**config.mk**
```make
export PLATFORM = ihp-sg13g2
export DESIGN_NAME = matmul_stream_tx_flat
export DESIGN_NICKNAME = d
export VERILOG_FILES = /design/src/rtl/matmul_stream_tx_if.sv /design/src/rtl/matmul_stream_tx.sv /design/src/flat_wrapper.sv
export SDC_FILE = /design/constraint.sdc
export NUM_CORES = 1
export LEC_CHECK = 0
export ABC_AREA = 1
export BUFFER_PORTS_ARGS = -buffer_cell sg13g2_buf_2
export CAP_MARGIN = 20
export CORE_MARGIN = 22
export CORE_UTILIZATION = 25
export DETAILED_ROUTE_END_ITERATION = 10
export PLACE_DENSITY = 0.39
export RECOVER_POWER = 25
export SETUP_SLACK_MARGIN = 0.4
export SYNTH_ARGS = -nofsm -noshare
export SYNTH_HDL_FRONTEND = slang
export SYNTH_SLANG_ARGS = --single-unit
```
**constraint.sdc**
```tcl
create_clock -name CLK -period 1.5 [get_ports CLK]
set_input_delay 0.225 -clock CLK [delete_from_list [all_inputs] [get_ports CLK]]
set_output_delay 0.225 -clock CLK [all_outputs]
set_load 0.02 [all_outputs]
```
**src/rtl/matmul_stream_tx_if.sv**
```systemverilog
// Host-side write port and MatMul-side load buses of matmul_stream_tx.
// Signal suffixes are from the transmitter's point of view.
interface matmul_stream_tx_if #(
  parameter int DW = 40
);
  logic          WR_EN_i;
  logic          WR_SEL_i;
  logic [3:0]    WR_ADDR_i;
  logic [DW-1:0] WR_DATA_i;
  logic          START_i;
  logic          BUSY_o;
  logic          DONE_o;
  logic          ERR_o;
  logic [DW-1:0] Weight_o;
  logic [DW-1:0] In_o;

  modport master (
    output WR_EN_i, WR_SEL_i, WR_ADDR_i, WR_DATA_i, START_i,
    input  BUSY_o, DONE_o, ERR_o, Weight_o, In_o
  );

  modport slave (
    input  WR_EN_i, WR_SEL_i, WR_ADDR_i, WR_DATA_i, START_i,
    output BUSY_o, DONE_o, ERR_o, Weight_o, In_o
  );
endinterface

```
**src/rtl/matmul_stream_tx.sv**
```systemverilog
// Buffers N weight rows and T input columns, then replays them on the
// Weight/In buses with zero delimiters followed by a fixed idle drain window.
module matmul_stream_tx #(
  parameter int N     = 5,
  parameter int T     = 10,
  parameter int DW    = 40,
  parameter int DRAIN = T + 24
) (
  input  logic                CLK,
  input  logic                RST,
  matmul_stream_tx_if.slave   bus
);

  localparam int MAXNT = (N > T) ? N : T;
  localparam int MAXC  = (MAXNT > DRAIN) ? MAXNT : DRAIN;
  localparam int CW    = $clog2(MAXC + 1);
  localparam int AWN   = (N > 1) ? $clog2(N) : 1;
  localparam int AWT   = (T > 1) ? $clog2(T) : 1;

  typedef enum logic [5:0] {
    S_IDLE    = 6'b000001,
    S_SEND_W  = 6'b000010,
    S_DELIM_W = 6'b000100,
    S_SEND_I  = 6'b001000,
    S_DELIM_I = 6'b010000,
    S_DRAIN   = 6'b100000
  } state_t;

  state_t        state_q, state_d;
  logic [CW-1:0] cnt_q, cnt_d;

  logic [DW-1:0] wbuf_q [N];
  logic [DW-1:0] ibuf_q [T];
  logic [N-1:0]  wv_q;
  logic [T-1:0]  iv_q;

  logic [DW-1:0] weight_q, weight_d;
  logic [DW-1:0] in_q, in_d;
  logic          busy_q, busy_d;
  logic          done_q, done_d;
  logic          err_q, err_d;

  logic          all_valid;
  logic          wr_ok;
  logic          addr_in_range;

  assign all_valid     = (&wv_q) && (&iv_q);
  assign addr_in_range = bus.WR_SEL_i ? (32'(bus.WR_ADDR_i) < T)
                                      : (32'(bus.WR_ADDR_i) < N);
  assign wr_ok = (state_q == S_IDLE) && bus.WR_EN_i && !bus.START_i && addr_in_range;

  // Buffer data deliberately survives reset; only the valid flags are cleared.
  always_ff @(posedge CLK) begin
    if (!RST && wr_ok) begin
      if (bus.WR_SEL_i) ibuf_q[bus.WR_ADDR_i[AWT-1:0]] <= bus.WR_DATA_i;
      else              wbuf_q[bus.WR_ADDR_i[AWN-1:0]] <= bus.WR_DATA_i;
    end
  end

  always_ff @(posedge CLK) begin
    if (RST) begin
      wv_q <= '0;
      iv_q <= '0;
    end else if (wr_ok) begin
      if (bus.WR_SEL_i) iv_q[bus.WR_ADDR_i[AWT-1:0]] <= |bus.WR_DATA_i;
      else              wv_q[bus.WR_ADDR_i[AWN-1:0]] <= |bus.WR_DATA_i;
    end
  end

  always_ff @(posedge CLK) begin
    if (RST) begin
      state_q  <= S_IDLE;
      cnt_q    <= '0;
      weight_q <= '0;
      in_q     <= '0;
      busy_q   <= 1'b0;
      done_q   <= 1'b0;
      err_q    <= 1'b0;
    end else begin
      state_q  <= state_d;
      cnt_q    <= cnt_d;
      weight_q <= weight_d;
      in_q     <= in_d;
      busy_q   <= busy_d;
      done_q   <= done_d;
      err_q    <= err_d;
    end
  end

  always_comb begin
    state_d = state_q;
    cnt_d   = '0;
    unique case (state_q)
      S_IDLE:    if (bus.START_i && all_valid) state_d = S_SEND_W;
      S_SEND_W:  if (cnt_q == CW'(N - 1)) state_d = S_DELIM_W;
                 else cnt_d = cnt_q + CW'(1);
      S_DELIM_W: state_d = S_SEND_I;
      S_SEND_I:  if (cnt_q == CW'(T - 1)) state_d = S_DELIM_I;
                 else cnt_d = cnt_q + CW'(1);
      S_DELIM_I: state_d = S_DRAIN;
      S_DRAIN:   if (cnt_q == CW'(DRAIN - 1)) state_d = S_IDLE;
                 else cnt_d = cnt_q + CW'(1);
      default:   state_d = S_IDLE;
    endcase
  end

  // Outputs are derived from the next state so the registered buses line up
  // with the state they belong to.
  always_comb begin
    weight_d = '0;
    in_d     = '0;
    if (state_d == S_SEND_W) weight_d = wbuf_q[cnt_d[AWN-1:0]];
    if (state_d == S_SEND_I) in_d     = ibuf_q[cnt_d[AWT-1:0]];
    busy_d = (state_d != S_IDLE);
    done_d = (state_q == S_DRAIN) && (state_d == S_IDLE);
    err_d  = (state_q == S_IDLE) && bus.START_i && !all_valid;
  end

  assign bus.Weight_o = weight_q;
  assign bus.In_o     = in_q;
  assign bus.BUSY_o   = busy_q;
  assign bus.DONE_o   = done_q;
  assign bus.ERR_o    = err_q;

endmodule
```
**src/flat_wrapper.sv**
```systemverilog
// flat-port wrapper written by rule: the top's interface ports become plain ports
module matmul_stream_tx_flat 
#(
  parameter int N     = 5,
  parameter int T     = 10,
  parameter int DW    = 40,
  parameter int DRAIN = T + 24
)
  (CLK, RST, bus_WR_EN_i, bus_WR_SEL_i, bus_WR_ADDR_i, bus_WR_DATA_i, bus_START_i, bus_BUSY_o, bus_DONE_o, bus_ERR_o, bus_Weight_o, bus_In_o);
  matmul_stream_tx_if #(.DW(DW)) bus_i ();
  input  logic CLK;
  input  logic RST;
  input wire logic [$bits(bus_i.WR_EN_i)-1:0] bus_WR_EN_i;
  input wire logic [$bits(bus_i.WR_SEL_i)-1:0] bus_WR_SEL_i;
  input wire logic [$bits(bus_i.WR_ADDR_i)-1:0] bus_WR_ADDR_i;
  input wire logic [$bits(bus_i.WR_DATA_i)-1:0] bus_WR_DATA_i;
  input wire logic [$bits(bus_i.START_i)-1:0] bus_START_i;
  output wire logic [$bits(bus_i.BUSY_o)-1:0] bus_BUSY_o;
  output wire logic [$bits(bus_i.DONE_o)-1:0] bus_DONE_o;
  output wire logic [$bits(bus_i.ERR_o)-1:0] bus_ERR_o;
  output wire logic [$bits(bus_i.Weight_o)-1:0] bus_Weight_o;
  output wire logic [$bits(bus_i.In_o)-1:0] bus_In_o;
  assign bus_i.WR_EN_i = bus_WR_EN_i;
  assign bus_i.WR_SEL_i = bus_WR_SEL_i;
  assign bus_i.WR_ADDR_i = bus_WR_ADDR_i;
  assign bus_i.WR_DATA_i = bus_WR_DATA_i;
  assign bus_i.START_i = bus_START_i;
  assign bus_BUSY_o = bus_i.BUSY_o;
  assign bus_DONE_o = bus_i.DONE_o;
  assign bus_ERR_o = bus_i.ERR_o;
  assign bus_Weight_o = bus_i.Weight_o;
  assign bus_In_o = bus_i.In_o;
  matmul_stream_tx #(.N(N), .T(T), .DW(DW), .DRAIN(DRAIN)) u_core (.CLK(CLK), .RST(RST), .bus(bus_i));
endmodule
```
# [Word-level counts from Yosys, hierarchy flattened]
# Memory sizes are Yosys's and may differ from the RTL's. A register that Yosys moved wholly into a read port is not among the register bits.
# Index checks and enable logic that the tools add are counted.
[word_totals] word_cells=75 ramBits=600 ff_bits=30 inputBits=49 output_inout_bits=83 memories=2
[classes] n_eq_ne=13 n_addsub=1 order_cmp=6 bitwise=3 reduce_logical=21 muxes=22
[memory_table] name="u_core.ibuf_q" depth=10 word_bits=40 read_ports=1 rd_ports_with_merged_regs=1 wr=1 line="matmul_stream_tx.sv:33" text="logic [DW-1:0] ibuf_q [T];"
[memory_table] name="u_core.wbuf_q" depth=5 word_bits=40 read_ports=1 rd_ports_with_merged_regs=1 wr=1 line="matmul_stream_tx.sv:32" text="logic [DW-1:0] wbuf_q [N];"
[ops] op="two-way mux 6 bit" count=7
[ops] op="OR reduction 40 bit" count=1
[ops] op="case mux 6 bit (6 select lines)" count=1
[ops] op="== test 6 x 4 -> 1 bit (second input constant)" count=3
[ops] op="case mux 6 bit (3 select lines)" count=1
[ops] op="== test 6 x 1 -> 1 bit (second input constant)" count=2
[ops] op="== test 6 x 2 -> 1 bit (second input constant)" count=2
[ops] op="== test 6 x 3 -> 1 bit (second input constant)" count=2
[ops] op="== test 6 bit (second input constant)" count=2
[ops] op="logical AND 1 bit" count=11
[ops] op="bitwise mux 10 bit" count=1
[ops] op="AND reduction 10 bit" count=1
[ops] op="two-way mux 1 bit" count=9
[ops] op="adder 6 x 1 -> 6 bit (second input constant)" count=1
[ops] op="== test 6 x 5 -> 1 bit (second input constant)" count=1
[ops] op="!= test 6 x 1 -> 1 bit (second input constant)" count=1
[ops] op="bitwise mux 5 bit" count=1
[ops] op="< comparator 4 x 5 -> 1 bit (second input constant)" count=1
[ops] op="AND reduction 5 bit" count=1
[ops] op="demux 1 bit (select 4 bit)" count=1
[ops] op=">= comparator 4 x 1 -> 1 bit (second input constant)" count=1
[ops] op="< comparator 3 x 4 -> 1 bit (second input constant)" count=1
[ops] op="< comparator 4 x 3 -> 1 bit (second input constant)" count=1
[ops] op="< comparator 4 bit (second input constant)" count=1
[ops] op="6 further kinds" count=12

# [Logic depth before layout (Yosys ltp)]
# Gate-level depths: netlist of run 1.
[logic_depth] word_depth=8 depth_mapped=16 ltp_nobuf=13

# [Worst setup path after synthesis of run 1]
# Ideal clock, no wire load.
[synth_path] path_type="input port to flip-flop" start="in bus_WR_ADDR_i[2]" end="mem u_core.ibuf_q[5][0]" setup_slack_ps=100 stages=12 setup_ps=128 arrival_time_ps=1272 required_time_ps=1372 path_buffers=3 cell_sequence="buf_4 > nor2_2 > a21oi_1 > nor3_2 > nand3_1 > nor2_2 > nand2_2 > nor3_2 > nand2_2 > buf_16 > buf_16 > o21ai_1"
[synth_via] elab_chain_len=6 elab_cells_between_ends=7 classes_between="2 x order compare; 3 x mux; 2 x reduce/logical"
[synth_lines] element="start: declaration" line="flat_wrapper.sv:15" text="input wire logic [$bits(bus_i.WR_ADDR_i)-1:0] bus_WR_ADDR_i;"
[synth_lines] element="< comparator 4 x 3 -> 1 bit or < comparator 4 bit (tied branches)" line="matmul_stream_tx.sv:49, matmul_stream_tx.sv:48"
[synth_lines] element="two-way mux 1 bit" line="matmul_stream_tx.sv:48" text="assign addr_in_range = bus.WR_SEL_i ? (32'(bus.WR_ADDR_i) < T)"
[synth_lines] element="logical AND 1 bit" line="matmul_stream_tx.sv:50" text="assign wr_ok = (state_q == S_IDLE) && bus.WR_EN_i && !bus.START_i && addr_in_range;"
[synth_lines] element="logical AND 1 bit" line="matmul_stream_tx.sv:54" text="if (!RST && wr_ok) begin"
[synth_lines] element="two-way mux 1 bit" line="matmul_stream_tx.sv:54"
[synth_lines] element="two-way mux 1 bit (implied by the code)" line="matmul_stream_tx.sv:55" text="if (bus.WR_SEL_i) ibuf_q[bus.WR_ADDR_i[AWT-1:0]] <= bus.WR_DATA_i;"
[synth_lines] element="end: declaration" line="matmul_stream_tx.sv:33"
# Several ways; a longest one is shown, not always the timed one.

# [Worst setup path in the final report of run 1]
[layout_path] start="reg u_core.state_q[2]" end="reg u_core.in_q[35], in the netlist u_core.bus.In_o[35], read port of u_core.ibuf_q"
[layout_via] elab_chain_len=5 elab_cells_between_ends=15 classes_between="7 x eq/ne; 6 x mux; 1 x bitwise; 1 x reduce/logical"
[layout_lines] element="start: declaration" line="matmul_stream_tx.sv:29" text="state_t state_q, state_d;"
[layout_lines] element="start signal: assignment" line="matmul_stream_tx.sv:80" text="state_q <= state_d;"
[layout_lines] element="== test 6 bit, or another cell as far along" line="matmul_stream_tx.sv:93" text="unique case (state_q)"
[layout_lines] element="case mux 6 bit (6 select lines)" line="matmul_stream_tx.sv:93"
[layout_lines] element="== test 6 x 4 -> 1 bit" line="matmul_stream_tx.sv:113" text="if (state_d == S_SEND_I) in_d = ibuf_q[cnt_d[AWT-1:0]];"
[layout_lines] element="inverter 1 bit (no line)"
[layout_lines] element="OR reduction 2 bit (no line)"
[layout_lines] element="end: declaration" line="matmul_stream_tx.sv:38" text="logic [DW-1:0] in_q, in_d;"
# Several ways; a longest one is shown, not always the timed one.
# A chain may end at the register's enable or synchronous reset.

==> out/qor.yml, run 1 <==
outcome:
  outcome: "finished, violations left"
  violated_checks: "max-fanout violations, negative setup slack"
global_route:
  grt_pass1_vias: 29200
  grt_remaining_overflow: 0
  grt_first_pass_wirelength_um: 223000
  grt_util_overall_pct: 6.89
  antenna_found_initial: 0
  maximum_number_of_pins_on_one_net_before_global_route_repair: 17
cts:
  clk-insertion-delay-late_ns: 0.37
  cts_inserted_buffers: 106
  cts_tree: "done"
  worst_setup_hold_path_clk_slew_ns: 0.03
  htree_num_levels: 4
  clock_sink_count: 710
  ctsRootBufferMaster: "buf_16"
  cts_max_path_buffers: 3
worst_setup_path:
  reg2reg_from: "u_core.state_q[2]$_SDFF_PP0_"
  worst-path-max-fanout: 6
  critical_path.startpoint_type: "register"
  critical_path.endpoint: "u_core.bus.In_o[35]$_SDFF_PP0_"
  timing.reg2reg.worst_path_depth: 20
  worst_r2r_endpoint: "u_core.bus.In_o[35]$_SDFF_PP0_"
  critPathArrivalTime_ns: 2.02
  r2r_setup_slack_ns: -0.28
  crit_startpoint: "u_core.state_q[2]$_SDFF_PP0_"
  required_time_of_the_worst_setup_path_ns: 1.74
  timing_worst_setup_path_type: "register to register"
  timing.critical_path.to_type: "register"
synthesis:
  synth-seq-area-share_pct: 57.1
  synth_cell_types: 30
  synth.ff_latch_count: 710
  most_repeated_cell_in_the_gate_level_netlist_after_synthesis: "nand2_1"
  post_synth_inst_count: 3699
  yosys_most_used_dff: "dfrbpq_1"
  synth.top_cell.area_share_pct: 57.1
  post_synth.cell_area_avg_um2: 16.5
  synth.largest_area_cell: "dfrbpq_1"
  ranking_of_synthesized_cells_by_instance_count: "nand2_1 (919), dfrbpq_1 (710), o21ai_1 (657)"
  synth_warnings: 1
  syn-cell-area_mm2: 0.0609
  netlist_top_cells_area: "dfrbpq_1 (57%), nand2_1 (11%), o21ai_1 (9.8%)"
sta:
  period_minus_slack_ns: 1.78
  tightestPinTransition_ns: 0.373
  final_max_slew_viol_count: 0
  whs_ns: 0.0995
  timing.final.setup_violations: 694
  slew_headroom_pct: 85.1
  finalHoldViolCount: 0
  max_freq_mhz: 561
  setup_slack_ns: -0.282
  rsz0062_at_grt: "true"
  drv_fanout: 1
  finClkSkew_ns: 0.0114
  fin_crit_sh_pct: 119
  setup_total_negative_slack_ns: -121.43
floorplan:
  chipHeight_um: 538
  row_count: 130
  io-pin-count: 132
  floorplan.die_area_mm2: 0.289
  start_util_pct: 25.1
  floorplan.tapcells: 0
  floorplan.die.width_um: 538
  design.core.area_mm2: 0.242
power:
  max-vdd-ir-drop_uv: 27000
  p_leak_nw: 10300
  powerDensity_mw_per_mm2: 522
  total_power_mw: 45.8
finish:
  syn2layout_area_growth_pct: 44.0
  drive_gt1_share_pct: 22.8
  insertedDiodeCount: 0
  fin_cells: 5233
  finish.net_count: 5276
  postLayoutCoreUtil_pct: 36.2
  final_design_area_no_fill_mm2: 0.0877
placement:
  post_placement_worst_setup_slack_ns: -0.404
  gpl.final_weighted_congestion: 0.473
  postPlaceCellArea_mm2: 0.0739
  place_hpwl_um: 120000
  dp.cells: 4945
  portBuffers: 131
routing:
  drt_iter0_drc: 959
  detail_route.first_pass.iterations: 4
  route.detailed.wl_per_inst_um: 29.8
  detail_route.wirelength_um: 156000
  vias: 27500
  route.detailed.vias_per_inst: 5.25
  detail-route-antenna-nets: 0
  number_of_design_rule_violations_left_after_detail_routing: 0
job:
  max_cap_violations: 0
worst_hold_path:
  worst_hold_path_type: "input pin to register"
[state kept, by name, summed over array words and instances (netlist names)]
name and cells:
u_core.state_q 6, u_core.iv_q 10, u_core.bus.BUSY_o 1, u_core.bus.ERR_o 1, u_core.bus.DONE_o 1, u_core.wbuf_q 200, u_core.wv_q 5, u_core.bus.Weight_o 40
u_core.ibuf_q 400, u_core.cnt_q 6, u_core.bus.In_o 40
[layer usage]
layer   GRT usage [%]  up-vias  routed length, um
Metal4              0        4                775
Metal2           14.5    12200              75100
Metal5              0        -                 21
Metal3           13.2      123              80200
Metal1              -    15100                  -
[layout make-up]
cell class / count / area [um^2]
flip-flops and latches: 710 / 34800
clock buffers: 113 / 5130
inverters: 155 / 896
tie cells: 710 / 5150
fillers: 15400 / 155000
multi-input cells: 2508 / 23000
repair buffers: 1036 / 18800
clock inverters: 1 / 7.26
[placed cells by master (no fill, tap or decap), drive strengths merged]
| master | n |
|---|---|
| buf | 1113 |
| nand2 | 963 |
| tiehi | 710 |
| dfrbpq | 710 |
| o21ai | 657 |
| a21oi | 226 |
| nand3 | 221 |
| inv | 156 |
| nand2b | 147 |
| nor2 | 133 |
| nand3b | 66 |
| dlygate4sd3 | 36 |
| nor2b | 33 |
| mux2 | 24 |
| nand4 | 15 |
| nor3 | 13 |
| nor4 | 5 |
| and2 | 2 |
| and3 | 2 |
| xnor2 | 1 |
[repair_timing]
action                                 4_1_cts  5_1_grt
pin swaps                                   21      100
gates resized for setup                    301      409
hold buffers                                36        0
endpoints found under the hold margin       59        0
setup buffers                               90       48
setup endpoints to repair                  714      721
[critical path: stages, from the launching register on]
cell	delay, ns
dfrbpq_1	0.18
nor2_2	0.08
buf_1	0.08
buf_1	0.07
buf_1	0.07
nand2_2	0.05
nor2b_2	0.06
buf_2	0.09
nor2_2	0.04
nand2_2	0.06
nand2_2	0.07
buf_8	0.11
buf_16	0.09
buf_8	0.07
buf_8	0.08
buf_4	0.09
nand2b_1	0.04
nand3_1	0.10
nand3_1	0.09
nand2_1	0.07
a21oi_2	0.07
[cells by family after synthesis]
logic type / Yosys count / synth area share [%]
AO/OA/AOI/OAI: 883 / 13.1
buffers and inverters: 480 / 7.60
flip-flops: 710 / 57.1
other: 1 / 0.0119
XOR/XNOR: 1 / 0.0238
AND/OR/NAND/NOR: 1600 / 21.4
multiplexers: 24 / 0.715
[worst min-delay path by stage]
| stage | from | endpoint | slack [ns] | cells after the start |
|---|---|---|---|---|
| after CTS | bus_START_i | u_core.bus.ERR_o$_SDFF_PP0_ | -0.01 | 4 |
| after detailed placement | u_core.ibuf_q[5][19]$_DFFE_PP_ | u_core.ibuf_q[5][19]$_DFFE_PP_ | 0.28 | 2 |
| final | bus_WR_DATA_i[31] | u_core.ibuf_q[6][31]$_DFFE_PP_ | 0.1 | 3 |
| after global placement | u_core.ibuf_q[1][4]$_DFFE_PP_ | u_core.ibuf_q[1][4]$_DFFE_PP_ | 0.28 | 2 |
| after global routing | bus_WR_DATA_i[29] | u_core.ibuf_q[6][29]$_DFFE_PP_ | 0.02 | 3 |
| after floorplan | u_core.ibuf_q[0][0]$_DFFE_PP_ | u_core.ibuf_q[0][0]$_DFFE_PP_ | 0.26 | 2 |
[power breakdown]
group,switching [mW],internal [mW],total [mW]
logic,1.06,0.697,1.76
registers,0.326,26.8,27.1
clock network,6.00,10.9,16.9
(Power assumes the default switching activity.)
==> inputs of run 2 (changes only) <==
PLACE_DENSITY = 0.4   (was 0.39)
clock period = 1.45 ns   (was 1.5 ns; I/O delays follow)
==> run 2 against run 1 <==
Compared with the run above: the run still ends with max-fanout violations, negative setup slack unresolved; flip-flop and latch count did not move; combinational power barely moved; power rose by 3.3%; global-route usage fell by 0.15 points; routed wire length fell by 2.6%; critical path depth fell by 4; clock power rose by 4%; critical endpoint is now u_core.ibuf_q[6][27]$_DFFE_PP_; largest power group unchanged.
==> out/qor.yml, run 2 (synthesized netlist as in run 1, its figures left out) <==
sta:
  max_freq_mhz: 549  # was 561 MHz
  final_max_slew_viol_count: 0  # unchanged
  rsz0062_at_grt: "true"  # unchanged
  period_minus_slack_ns: 1.82  # was 1.78 ns
  fin_crit_sh_pct: 126  # was 119%
  tightestPinTransition_ns: 0.339  # was 0.373 ns
  finalHoldViolCount: 0  # unchanged
  timing.final.setup_violations: 695  # was 694
  setup_slack_ns: -0.373  # was -0.282 ns
  slew_headroom_pct: 86.5  # was 85.1%
  finClkSkew_ns: 0.0230  # was 0.0114 ns
  drv_fanout: 1  # unchanged
cts:
  cts_tree: "done"  # unchanged
  ctsRootBufferMaster: "buf_16"  # unchanged
  htree_num_levels: 4  # unchanged
  clk-insertion-delay-late_ns: 0.38  # was 0.37 ns
  cts_max_path_buffers: 3  # unchanged
  cts_inserted_buffers: 106  # unchanged
  clock_sink_count: 710  # unchanged
  worst_setup_hold_path_clk_slew_ns: 0.03  # about the same
routing:
  metal3_wirelength_um: 77600  # was 80200 um
  detail_route.wirelength_um: 152000  # was 156000 um
  detail_route.first_pass.iterations: 5  # was 4
  number_of_design_rule_violations_left_after_detail_routing: 0  # unchanged
  dr_wl_metal4_um: 820  # was 775 um
  route.detailed.wl_per_inst_um: 29.0  # was 29.8 um
  detail-route-antenna-nets: 0  # unchanged
  drt_iter0_drc: 742  # was 959
  drt-metal2-wl_um: 73600  # was 75100 um
  vias: 27300  # was 27500
  route.detailed.vias_per_inst: 5.21  # was 5.25
global_route:
  grt_pass1_vias: 28900  # was 29200
  grt_first_pass_wirelength_um: 220000  # was 223000 um
  maximum_number_of_pins_on_one_net_before_global_route_repair: 17  # unchanged
  antenna_found_initial: 0  # unchanged
  grt_util_overall_pct: 6.74  # was 6.89%
  grt_remaining_overflow: 0  # unchanged
floorplan:
  start_util_pct: 25.1  # unchanged
  floorplan.tapcells: 0  # unchanged
  chipHeight_um: 538  # unchanged
  floorplan.die.width_um: 538  # unchanged
  io-pin-count: 132  # unchanged
  row_count: 130  # unchanged
  floorplan.die_area_mm2: 0.289  # unchanged
  design.core.area_mm2: 0.242  # unchanged
outcome:
  outcome: "finished, violations left"  # unchanged
  violated_checks: "max-fanout violations, negative setup slack"  # unchanged
finish:
  number_of_flip_flops_under_the_largest_register_name: 400  # unchanged
  drive_gt1_share_pct: 22.6  # was 22.8%
  finish.net_count: 5285  # was 5276
  mostFrequentLayoutCells: "tiehi (710), dfrbpq_1 (708), nand2_1 (703), o21ai_1 (657), buf_1 (357)"  # was nand2_1 (751), tiehi (710), dfrbpq_1 (707), o21ai_1 (657), buf_1 (343)
  fill_cells: 15500  # was 15400
  final_design_area_no_fill_mm2: 0.0870  # was 0.0877 mm^2
  layout_commonest_cell: "tiehi"  # was nand2_1
  syn2layout_area_growth_pct: 42.9  # was 44.0%
  insertedDiodeCount: 0  # unchanged
job:
  max_cap_violations: 0  # unchanged
placement:
  place_hpwl_um: 117000  # was 120000 um
  post_placement_worst_setup_slack_ns: -0.425  # was -0.404 ns
  portBuffers: 131  # unchanged
  gpl.final_weighted_congestion: 0.471  # was 0.473
  postPlaceCellArea_mm2: 0.0737  # was 0.0739 mm^2
worst_setup_path:
  required_time_of_the_worst_setup_path_ns: 1.69  # was 1.74 ns
  timing_worst_setup_path_type: "register to register"  # unchanged
  timing.critical_path.to_type: "register"  # unchanged
  worst-path-max-fanout: 8  # was 6
  critical_path.startpoint_type: "register"  # unchanged
  critPathArrivalTime_ns: 2.06  # was 2.02 ns
power:
  powerDensity_mw_per_mm2: 544  # was 522 mW/mm^2
  total_power_mw: 47.3  # was 45.8 mW
  p_leak_nw: 10300  # about the same
  max-vdd-ir-drop_uv: 19900  # was 27000 uV
worst_hold_path:
  worst_hold_path_type: "input pin to register"  # unchanged
run 2: cell types whose count changed in the layout (fill, tap and decap cells not counted), moves of 3 or more:
| cell | delta |
|---|---|
| nor2b_2 | +3 |
| buf_2 | +30 |
| a21oi_2 | -20 |
| nor2b_1 | -3 |
| a21oi_1 | +20 |
| buf_1 | +14 |
| buf_4 | -10 |
| buf_8 | -11 |
| nand2_1 | -48 |
| nand2_2 | +48 |
| nor2_2 | -34 |
| nor2_1 | +34 |
| buf_16 | -13 |
run 2: path summary, 6_finish.rpt:
| path | from | end | slack [ns] | cells past startpoint |
|---|---|---|---|---|
| worst max-delay path | u_core.state_q[2]$_SDFF_PP0_ | u_core.ibuf_q[6][27]$_DFFE_PP_ | -0.37 | 16 |
| worst min-delay path | bus_WR_DATA_i[39] | u_core.ibuf_q[7][39]$_DFFE_PP_ | 0.10 | 3 |
| worst max register to register | u_core.state_q[2]$_SDFF_PP0_ | u_core.ibuf_q[6][27]$_DFFE_PP_ | -0.37 | 16 |
| worst min register to register | u_core.ibuf_q[5][12]$_DFFE_PP_ | u_core.ibuf_q[5][12]$_DFFE_PP_ | 0.28 | 2 |
run 2: per-layer routing:
metal | vias to the layer above | part of all wire (%) | track usage [%]
Metal1 | 15200 | - | -
Metal2 | 12000 | 48 | 14.3
Metal3 | 133 | 51 | 12.8
Metal4 | 0 | 0.54 | 0
Metal5 | - | 0 | 0
run 2: worst max-delay path: stages (launching register included):
cell and delay [ns]:
dfrbpq_2 0.19, nor2_2 0.09, nand2_2 0.06, buf_2 0.08, nor3_2 0.13, buf_8 0.12, nand3_1 0.12, nor2_2 0.09
nand2_2 0.09, buf_1 0.10, nor4_2 0.13, buf_8 0.15, buf_2 0.09, buf_8 0.08, buf_8 0.08, nand2_2 0.04
o21ai_1 0.04
run 2: what timing repair did:
item / CTS / global route
endpoints found under the setup margin: 738 / 753
gates resized for setup: 474 / 214
hold buffers: 33 / 2
endpoints found under the hold margin: 61 / 3
setup buffers: 97 / 50
pin swaps: 56 / 30
cloned: 0 / 0
run 2: report_power, final:
group	internal (mW)	total [mW]	switching [mW]
logic	0.711	1.79	1.08
clock network	11.3	17.5	6.19
registers	27.7	28.0	0.327
run 2: layout make-up:
cell class,instances,area [um^2],area share [%]
Clock buffer,113,5130,5.89
Clock inverter,1,7.26,0.00834
Tie cell,710,5150,5.92
Sequential cell,710,34800,40.0
Timing Repair Buffer,1045,18200,20.9
Multi-Input combinational cell,2508,22900,26.3
Inverter,155,904,1.04
run 2: metrics by stage:
stage | utilization [%] | cells | setup TNS, ns | hold WS (ns)
after detailed placement | 30.4 | 4946 | -182.71 | 0.277
after floorplan | - | 4408 | 0 | 0.265
after global routing | 35.9 | 5242 | -272.55 | 0.00899
final | 35.9 | 5242 | -167.66 | 0.105
after global placement | 30.4 | 4943 | -176.53 | 0.274
after CTS | 35.0 | 5190 | -135.93 | 0.0108
